===== config.mk =====
export PLATFORM = ihp-sg13g2
export DESIGN_NAME = multicycle_ctrl_fsm_flat
export DESIGN_NICKNAME = d
export VERILOG_FILES = /design/src/rtl/multicycle_ctrl_fsm_if.sv /design/src/rtl/multicycle_ctrl_fsm.sv /design/src/flat_wrapper.sv
export SDC_FILE = /design/constraint.sdc
export NUM_CORES = 1
export LEC_CHECK = 0
export ABC_CLOCK_PERIOD_IN_PS = 2700
export BUFFER_PORTS_ARGS = -buffer_cell sg13g2_buf_2
export CELL_PAD_IN_SITES_DETAIL_PLACEMENT = 0
export CELL_PAD_IN_SITES_GLOBAL_PLACEMENT = 1
export CORE_MARGIN = 30
export CORE_UTILIZATION = 44
export DETAILED_ROUTE_END_ITERATION = 12
export PLACE_DENSITY = 0.93
export SLEW_MARGIN = 20
export SYNTH_ARGS = -nofsm -noshare
export SYNTH_HDL_FRONTEND = slang
export SYNTH_SLANG_ARGS = --single-unit

===== constraint.sdc =====
create_clock -name clk -period 2.7 [get_ports clk]
set_input_delay 0.135 -clock clk [delete_from_list [all_inputs] [get_ports clk]]
set_output_delay 0.135 -clock clk [all_outputs]
set_load 0.02 [all_outputs]

===== src/rtl/multicycle_ctrl_fsm_if.sv =====
// Control bundle between the multi-cycle sequencer, the instruction register,
// the datapath and unified memory.
interface multicycle_ctrl_fsm_if;
   logic [4:0] opcode;
   logic       mem_ready;
   logic       stall;
   logic       resume;

   logic       mem_req;
   logic       mem_we;
   logic       ir_write;
   logic       pc_write;
   logic       pc_gen_sel;
   logic       branch;
   logic [1:0] alu_op;
   logic       alu_src;
   logic       reg_write;
   logic       mem_to_reg;
   logic [1:0] rd_sel;
   logic       sys;
   logic       halted;
   logic       fault;
   logic [2:0] state;

   modport master (
      input  opcode, mem_ready, stall, resume,
      output mem_req, mem_we, ir_write, pc_write, pc_gen_sel, branch,
             alu_op, alu_src, reg_write, mem_to_reg, rd_sel,
             sys, halted, fault, state
   );

   modport slave (
      output opcode, mem_ready, stall, resume,
      input  mem_req, mem_we, ir_write, pc_write, pc_gen_sel, branch,
             alu_op, alu_src, reg_write, mem_to_reg, rd_sel,
             sys, halted, fault, state
   );
endinterface


===== src/rtl/multicycle_ctrl_fsm.sv =====
// Multi-cycle RV32I instruction sequencer: FETCH/DECODE/EXEC/MEM/WB with a
// req/ready memory handshake, stall, SYSTEM halt/resume and memory-timeout fault.
//
//   state  | meaning
//   -------+-----------------------------------------------------------
//   IDLE   | after reset, no strobes; moves to FETCH on the next edge
//   FETCH  | instruction read in flight; ir_write when memory answers
//   DECODE | opcode classified and latched; illegal opcode -> FAULT
//   EXEC   | ALU controls per class; branches and NOP-SYSTEM commit here
//   MEM    | load/store access in flight; stores commit PC on completion
//   WB     | register write-back and PC commit
//   HALT   | SYSTEM halt, waiting for resume
//   FAULT  | illegal opcode or memory timeout; sticky until reset
module multicycle_ctrl_fsm #(
   parameter int MEM_TIMEOUT = 15,
   parameter bit SYS_HALT    = 1'b1,
   parameter int WCNT_W      = 4
) (
   input  logic                   clk,
   input  logic                   rst,
   multicycle_ctrl_fsm_if.master  bus
);

   typedef enum logic [2:0] {
      S_IDLE   = 3'd0,
      S_FETCH  = 3'd1,
      S_DECODE = 3'd2,
      S_EXEC   = 3'd3,
      S_MEM    = 3'd4,
      S_WB     = 3'd5,
      S_HALT   = 3'd6,
      S_FAULT  = 3'd7
   } state_t;

   typedef enum logic [3:0] {
      C_NONE   = 4'd0,
      C_R      = 4'd1,
      C_LOAD   = 4'd2,
      C_STORE  = 4'd3,
      C_BRANCH = 4'd4,
      C_OPIMM  = 4'd5,
      C_JALR   = 4'd6,
      C_JAL    = 4'd7,
      C_AUIPC  = 4'd8,
      C_LUI    = 4'd9,
      C_SYSTEM = 4'd10
   } cls_t;

   localparam logic [WCNT_W-1:0] TMO_CNT  = WCNT_W'(MEM_TIMEOUT);
   localparam logic [WCNT_W-1:0] WAIT_MAX = {WCNT_W{1'b1}};
   localparam bit                TMO_EN   = (MEM_TIMEOUT != 0);

   state_t             st;
   state_t             st_nxt;
   cls_t               cls;
   cls_t               cls_dec;
   logic [WCNT_W-1:0]  wait_cnt;
   logic               mem_phase;
   logic               mem_wait;
   logic               timeout;
   logic               access_entry;

   logic               mem_req;
   logic               mem_we;
   logic               ir_write;
   logic               pc_write;
   logic               pc_gen_sel;
   logic               branch;
   logic [1:0]         alu_op;
   logic               alu_src;
   logic               reg_write;
   logic               mem_to_reg;
   logic [1:0]         rd_sel;
   logic               sys;
   logic               halted;
   logic               fault;

   always_comb begin
      cls_dec = C_NONE;
      case (bus.opcode)
         5'b01100: cls_dec = C_R;
         5'b00000: cls_dec = C_LOAD;
         5'b01000: cls_dec = C_STORE;
         5'b11000: cls_dec = C_BRANCH;
         5'b00100: cls_dec = C_OPIMM;
         5'b11001: cls_dec = C_JALR;
         5'b11011: cls_dec = C_JAL;
         5'b00101: cls_dec = C_AUIPC;
         5'b01101: cls_dec = C_LUI;
         5'b11100: cls_dec = C_SYSTEM;
         default:  cls_dec = C_NONE;
      endcase
   end

   // A memory-ready on the terminal-count cycle still completes the access.
   always_comb begin
      mem_phase    = (st == S_FETCH) || (st == S_MEM);
      mem_wait     = mem_phase && !bus.mem_ready;
      timeout      = TMO_EN && mem_wait && (wait_cnt == TMO_CNT);
      access_entry = ((st_nxt == S_FETCH) || (st_nxt == S_MEM)) && (st_nxt != st);
   end

   always_ff @(posedge clk) begin
      if (!rst) begin
         st       <= S_IDLE;
         cls      <= C_NONE;
         wait_cnt <= '0;
      end else begin
         st <= st_nxt;
         if (st == S_DECODE) begin
            cls <= cls_dec;
         end
         if (access_entry) begin
            wait_cnt <= '0;
         end else if (mem_wait && (wait_cnt != WAIT_MAX)) begin
            wait_cnt <= wait_cnt + WCNT_W'(1);
         end
      end
   end

   always_comb begin
      st_nxt = st;
      case (st)
         S_IDLE: st_nxt = S_FETCH;
         S_FETCH: begin
            if (bus.mem_ready) begin
               st_nxt = S_DECODE;
            end else if (timeout) begin
               st_nxt = S_FAULT;
            end
         end
         S_DECODE: st_nxt = (cls_dec == C_NONE) ? S_FAULT : S_EXEC;
         S_EXEC: begin
            if (!bus.stall) begin
               case (cls)
                  C_BRANCH:        st_nxt = S_FETCH;
                  C_LOAD, C_STORE: st_nxt = S_MEM;
                  C_SYSTEM:        st_nxt = SYS_HALT ? S_HALT : S_FETCH;
                  default:         st_nxt = S_WB;
               endcase
            end
         end
         S_MEM: begin
            if (bus.mem_ready) begin
               st_nxt = (cls == C_STORE) ? S_FETCH : S_WB;
            end else if (timeout) begin
               st_nxt = S_FAULT;
            end
         end
         S_WB: begin
            if (!bus.stall) begin
               st_nxt = S_FETCH;
            end
         end
         S_HALT: begin
            if (bus.resume) begin
               st_nxt = S_FETCH;
            end
         end
         S_FAULT: st_nxt = S_FAULT;
         default: st_nxt = S_IDLE;
      endcase
   end

   always_comb begin
      mem_req    = 1'b0;
      mem_we     = 1'b0;
      ir_write   = 1'b0;
      pc_write   = 1'b0;
      pc_gen_sel = 1'b0;
      branch     = 1'b0;
      alu_op     = 2'b00;
      alu_src    = 1'b0;
      reg_write  = 1'b0;
      mem_to_reg = 1'b0;
      rd_sel     = 2'b00;
      sys        = 1'b0;
      halted     = 1'b0;
      fault      = 1'b0;

      // ALU controls stay valid through MEM so the address holds during the access.
      if ((st == S_EXEC) || (st == S_MEM)) begin
         case (cls)
            C_R:             begin alu_op = 2'b10; alu_src = 1'b0; end
            C_OPIMM:         begin alu_op = 2'b11; alu_src = 1'b1; end
            C_LOAD, C_STORE: begin alu_op = 2'b00; alu_src = 1'b1; end
            C_BRANCH:        begin alu_op = 2'b01; alu_src = 1'b0; end
            default:         begin alu_op = 2'b00; alu_src = 1'b0; end
         endcase
      end

      case (st)
         S_FETCH: begin
            mem_req  = 1'b1;
            ir_write = bus.mem_ready;
         end
         S_EXEC: begin
            if (cls == C_BRANCH) begin
               branch   = !bus.stall;
               pc_write = !bus.stall;
            end else if ((cls == C_SYSTEM) && !SYS_HALT) begin
               sys      = !bus.stall;
               pc_write = !bus.stall;
            end
         end
         S_MEM: begin
            mem_req  = 1'b1;
            mem_we   = (cls == C_STORE);
            alu_src  = 1'b1;
            pc_write = (cls == C_STORE) && bus.mem_ready;
         end
         S_WB: begin
            reg_write  = !bus.stall;
            pc_write   = !bus.stall;
            mem_to_reg = (cls == C_LOAD);
            pc_gen_sel = (cls == C_JALR);
            case (cls)
               C_AUIPC:       rd_sel = 2'b01;
               C_JAL, C_JALR: rd_sel = 2'b10;
               C_LUI:         rd_sel = 2'b11;
               default:       rd_sel = 2'b00;
            endcase
         end
         S_HALT: begin
            halted   = 1'b1;
            sys      = 1'b1;
            pc_write = bus.resume;
         end
         S_FAULT: fault = 1'b1;
         default: ;
      endcase
   end

   assign bus.mem_req    = mem_req;
   assign bus.mem_we     = mem_we;
   assign bus.ir_write   = ir_write;
   assign bus.pc_write   = pc_write;
   assign bus.pc_gen_sel = pc_gen_sel;
   assign bus.branch     = branch;
   assign bus.alu_op     = alu_op;
   assign bus.alu_src    = alu_src;
   assign bus.reg_write  = reg_write;
   assign bus.mem_to_reg = mem_to_reg;
   assign bus.rd_sel     = rd_sel;
   assign bus.sys        = sys;
   assign bus.halted     = halted;
   assign bus.fault      = fault;
   assign bus.state      = st;

endmodule

===== src/flat_wrapper.sv =====
// flat-port wrapper written by rule: the top's interface ports become plain ports
module multicycle_ctrl_fsm_flat 
#(
   parameter int MEM_TIMEOUT = 15,
   parameter bit SYS_HALT    = 1'b1,
   parameter int WCNT_W      = 4
)
  (clk, rst, bus_opcode, bus_mem_ready, bus_stall, bus_resume, bus_mem_req, bus_mem_we, bus_ir_write, bus_pc_write, bus_pc_gen_sel, bus_branch, bus_alu_op, bus_alu_src, bus_reg_write, bus_mem_to_reg, bus_rd_sel, bus_sys, bus_halted, bus_fault, bus_state);
  multicycle_ctrl_fsm_if bus_i ();
  input  logic clk;
  input  logic rst;
  input wire logic [$bits(bus_i.opcode)-1:0] bus_opcode;
  input wire logic [$bits(bus_i.mem_ready)-1:0] bus_mem_ready;
  input wire logic [$bits(bus_i.stall)-1:0] bus_stall;
  input wire logic [$bits(bus_i.resume)-1:0] bus_resume;
  output wire logic [$bits(bus_i.mem_req)-1:0] bus_mem_req;
  output wire logic [$bits(bus_i.mem_we)-1:0] bus_mem_we;
  output wire logic [$bits(bus_i.ir_write)-1:0] bus_ir_write;
  output wire logic [$bits(bus_i.pc_write)-1:0] bus_pc_write;
  output wire logic [$bits(bus_i.pc_gen_sel)-1:0] bus_pc_gen_sel;
  output wire logic [$bits(bus_i.branch)-1:0] bus_branch;
  output wire logic [$bits(bus_i.alu_op)-1:0] bus_alu_op;
  output wire logic [$bits(bus_i.alu_src)-1:0] bus_alu_src;
  output wire logic [$bits(bus_i.reg_write)-1:0] bus_reg_write;
  output wire logic [$bits(bus_i.mem_to_reg)-1:0] bus_mem_to_reg;
  output wire logic [$bits(bus_i.rd_sel)-1:0] bus_rd_sel;
  output wire logic [$bits(bus_i.sys)-1:0] bus_sys;
  output wire logic [$bits(bus_i.halted)-1:0] bus_halted;
  output wire logic [$bits(bus_i.fault)-1:0] bus_fault;
  output wire logic [$bits(bus_i.state)-1:0] bus_state;
  assign bus_i.opcode = bus_opcode;
  assign bus_i.mem_ready = bus_mem_ready;
  assign bus_i.stall = bus_stall;
  assign bus_i.resume = bus_resume;
  assign bus_mem_req = bus_i.mem_req;
  assign bus_mem_we = bus_i.mem_we;
  assign bus_ir_write = bus_i.ir_write;
  assign bus_pc_write = bus_i.pc_write;
  assign bus_pc_gen_sel = bus_i.pc_gen_sel;
  assign bus_branch = bus_i.branch;
  assign bus_alu_op = bus_i.alu_op;
  assign bus_alu_src = bus_i.alu_src;
  assign bus_reg_write = bus_i.reg_write;
  assign bus_mem_to_reg = bus_i.mem_to_reg;
  assign bus_rd_sel = bus_i.rd_sel;
  assign bus_sys = bus_i.sys;
  assign bus_halted = bus_i.halted;
  assign bus_fault = bus_i.fault;
  assign bus_state = bus_i.state;
  multicycle_ctrl_fsm #(.MEM_TIMEOUT(MEM_TIMEOUT), .SYS_HALT(SYS_HALT), .WCNT_W(WCNT_W)) u_core (.clk(clk), .rst(rst), .bus(bus_i));
endmodule

==> reports/metrics.csv <==
metric,value,unit
leading cell types by total area after synthesis,"dfrbpq_1 (29%), a21oi_1 (7.9%), nor2_1 (6.3%)",
headroom to the max-slew limit,0.866,
TritonCTS clock tree,done,
count of endpoints failing setup in the final report,0,
Hold Crit Class,primary input to flip-flop,
Gate Count Post-Synth,144,
core region area,4130,um^2
Clock Latency Late Sink,0.16,ns
fraction of power consumed by combinational cells,0.376,
post-synthesis average cell area,12.7,um^2
Post-CTS Setup Repair Bufs,0,
crit start category,flip-flop,
CTS root buf,buf_2,
post-synthesis instance area,1830,um^2
length in cells of the worst reg-to-reg path,7,
aggregate global-route resource usage,0.0372,
outcome,finished clean,
Internal Dissipation,345,uW
clock-pin transition on the worst setup and hold timing paths,0.06,ns
Die X,125,um
power density relative to cell area,241,nW/um^2
count of fill cells added during filler insertion,261,
sequential share of power,0.516,
largest fanout on the critical path,8,
RSZ-0062 raised after global routing,false,
Clock Tree Buf Depth,2,
DRC errors left,0,
Final Hold Fails,0,
Vias/cell,6.12,
most frequent cells in the layout,"buf_2 (31), nor2_1 (16), a21oi_1 (16), dfrbpq_1 (11), tiehi (11)",
level count of the clock H-tree,1,
number of sinks driven by the clock tree,11,
total number of vias,1133,
wire length reported by the detailed router,4420,um
largest net degree at the start of global routing,9,
antenna violations before repair,0,
final HPWL from detailed placement,3740,um
Routed Metal2 length,2580,um
leakage power summed over all cells,130,nW
Worst-Margin Slew,0.336,ns
number of gates resized after cts,0,
GRT Residual Overflow,0,
count of unique library cells instantiated by Yosys,36,
nets,196,
"most common cell after layout, fill and taps aside",buf_2,
post-synth top area share,0.294,
combined area of the multi-input logic cells,1130,um^2
TritonCTS buffer count,3,
Antenna Diode Count,0,
wire length of the first global-routing pass,6710,um
clock share of power,0.108,
fraction of final layout cells sized beyond drive strength 1,0.211,
pins over their fanout limit,0,
remaining number of nets flagged by the antenna check after routing,0,
starting density of the core,0.444,
number of synthesized register bits,11,
max-cap violation count,0,
"Slew Viols, Final",0,
Seq. cell area,539,um^2
post-synth top area cell,dfrbpq_1,
cell with the largest stage delay on the worst path,a221oi_1,
Hold Crit Depth,2,
Setup Total Neg Slack,0,ns
Pre-Repair DR Iteration Count,4,
Placed Cells,181,
Synth warnings,1,
Metal3 wirelength from detailed routing,1700,um
std cell rows,17,
fraction of power spent switching nets,0.333,
sequential-to-total area share from yosys stat,0.294,
CP cell instances,"buf_1, nand2b_1, or4_1, nand3_1, nand3_1, a221oi_1, nor4_2",
Critical Path Sink Type,flip-flop,
well-tap cell count,0,
flip-flop cell with the highest count after synthesis,dfrbpq_1,
routability cong.,0.523,
largest voltage drop on the vdd net,2400,uV
Clock Skews,0.00262,ns
min Tclk post-route,1.56,ns
Worst Path Arrival,1.60,ns
reported net switching power,172,uW
cell type with the highest occurrence count on the critical path,nand3_1,
Die Span Y,125,um
filler-free cell count of the finished design,185,
number of ports placed on the die boundary,29,
Iteration-0 DRC Markers,50,
Metal4 WL post-DR,129,um
total of buffers placed on input and output ports,28,
count of hold buffers inserted by post-cts repair,0,
startpoint-to-endpoint class of the critical path,flip-flop to flip-flop,
Syn-to-layout area delta,17.0,%
data required time of the critical path,2.74,ns
Fmax achieved,642,MHz
mean routed wirelength per cell,23.9,um
floorplan die area,15500,um^2
Max stage delay on crit path,0.33,ns
vias in the first global route,1085,
final worst-path cycle share,0.577,
[state kept, by name (all words and copies together), names as in the netlist]
| name | count |
|---|---|
| u_core.bus.state | 3 |
| u_core.cls | 4 |
| u_core.wait_cnt | 4 |
[stage by stage]
step / hold slack, ns / area, um^2 / total power, mW / setup WS [ns] / util
6_report: 0.169 / 2150 / 0.518 / 1.14 / 0.519
5_1_grt: 0.164 / 2150 / 0.547 / 1.03 / 0.519
4_1_cts: 0.166 / 2150 / 0.520 / 1.14 / 0.519
3_5_place_dp: 0.327 / 2110 / 0.464 / 1.16 / 0.511
3_3_place_gp: 0.304 / 2110 / 0.461 / 1.26 / 0.511
2_1_floorplan: 0.222 / 1910 / 0.415 / 1.51 / -
[layer usage]
| metal | share of wire | GRT usage |
|---|---|---|
| Metal3 | 0.39 | 0.0489 |
| Metal2 | 0.58 | 0.107 |
| Metal4 | 0.029 | 0 |
| Metal5 | 0 | 0 |
[power by group through the flow]
stage               registers [mW]  logic, mW  clock network [mW]
floorplan                    0.272      0.143                   0
CTS                          0.266      0.194              0.0588
global route                 0.269      0.214              0.0644
finish                       0.267      0.195              0.0561
detailed placement           0.271      0.193                   0
global placement             0.270      0.191                   0
[cells by family (layout without fill, tap and decap cells)]
group                     after synthesis  count (layout)  share of synthesized area
AOI/OAI and AO/OA                      37              37                      0.206
xor gates and xnor gates                1               1                    0.00791
buffers and inverters                  17              48                     0.0870
DFF                                    11              11                      0.294
muxes                                   1               1                    0.00989
other                                   1              11                    0.00396
and+or+nand+nor                        76              76                      0.392
[path summary, 6_finish.rpt]
check	end	slack (ns)	start
min reg2reg	u_core.wait_cnt[3]	0.33	u_core.wait_cnt[3]
max	u_core.wait_cnt[2]	1.14	u_core.bus.state[1]
min	u_core.cls[0]	0.17	rst
max reg2reg	u_core.wait_cnt[2]	1.14	u_core.bus.state[1]
[critical path: cells and delay by family, from the launching register on]
family          cells  cell delay (ns)
compound gates      1             0.33
simple gates        5             0.69
buf+inv             1             0.20
flops               1             0.24
[Yosys cell counts (2+ instances only)]
cell	count
a21o_1	2
a21oi_1	16
a221oi_1	4
a22oi_1	4
and2_1	7
and3_1	2
and4_1	2
buf_1	2
buf_4	3
dfrbpq_1	11
inv_1	8
nand2_1	6
nand2b_1	5
nand3_1	8
nor2_1	16
nor2b_1	5
nor2b_2	2
nor3_1	10
nor4_1	3
o21ai_1	10
or2_1	2
or3_1	2
[layout make-up]
| cell class | count | share of cell area |
|---|---|---|
| multi-input cells | 115 | 0.526 |
| repair buffers | 34 | 0.139 |
| clock buffers | 3 | 0.0127 |
| clock inverters | 1 | 0.00254 |
| tie cells | 11 | 0.0372 |
| inverters | 10 | 0.0321 |
| flip-flops and latches | 11 | 0.251 |
Power figures use the tool's default switching activity.
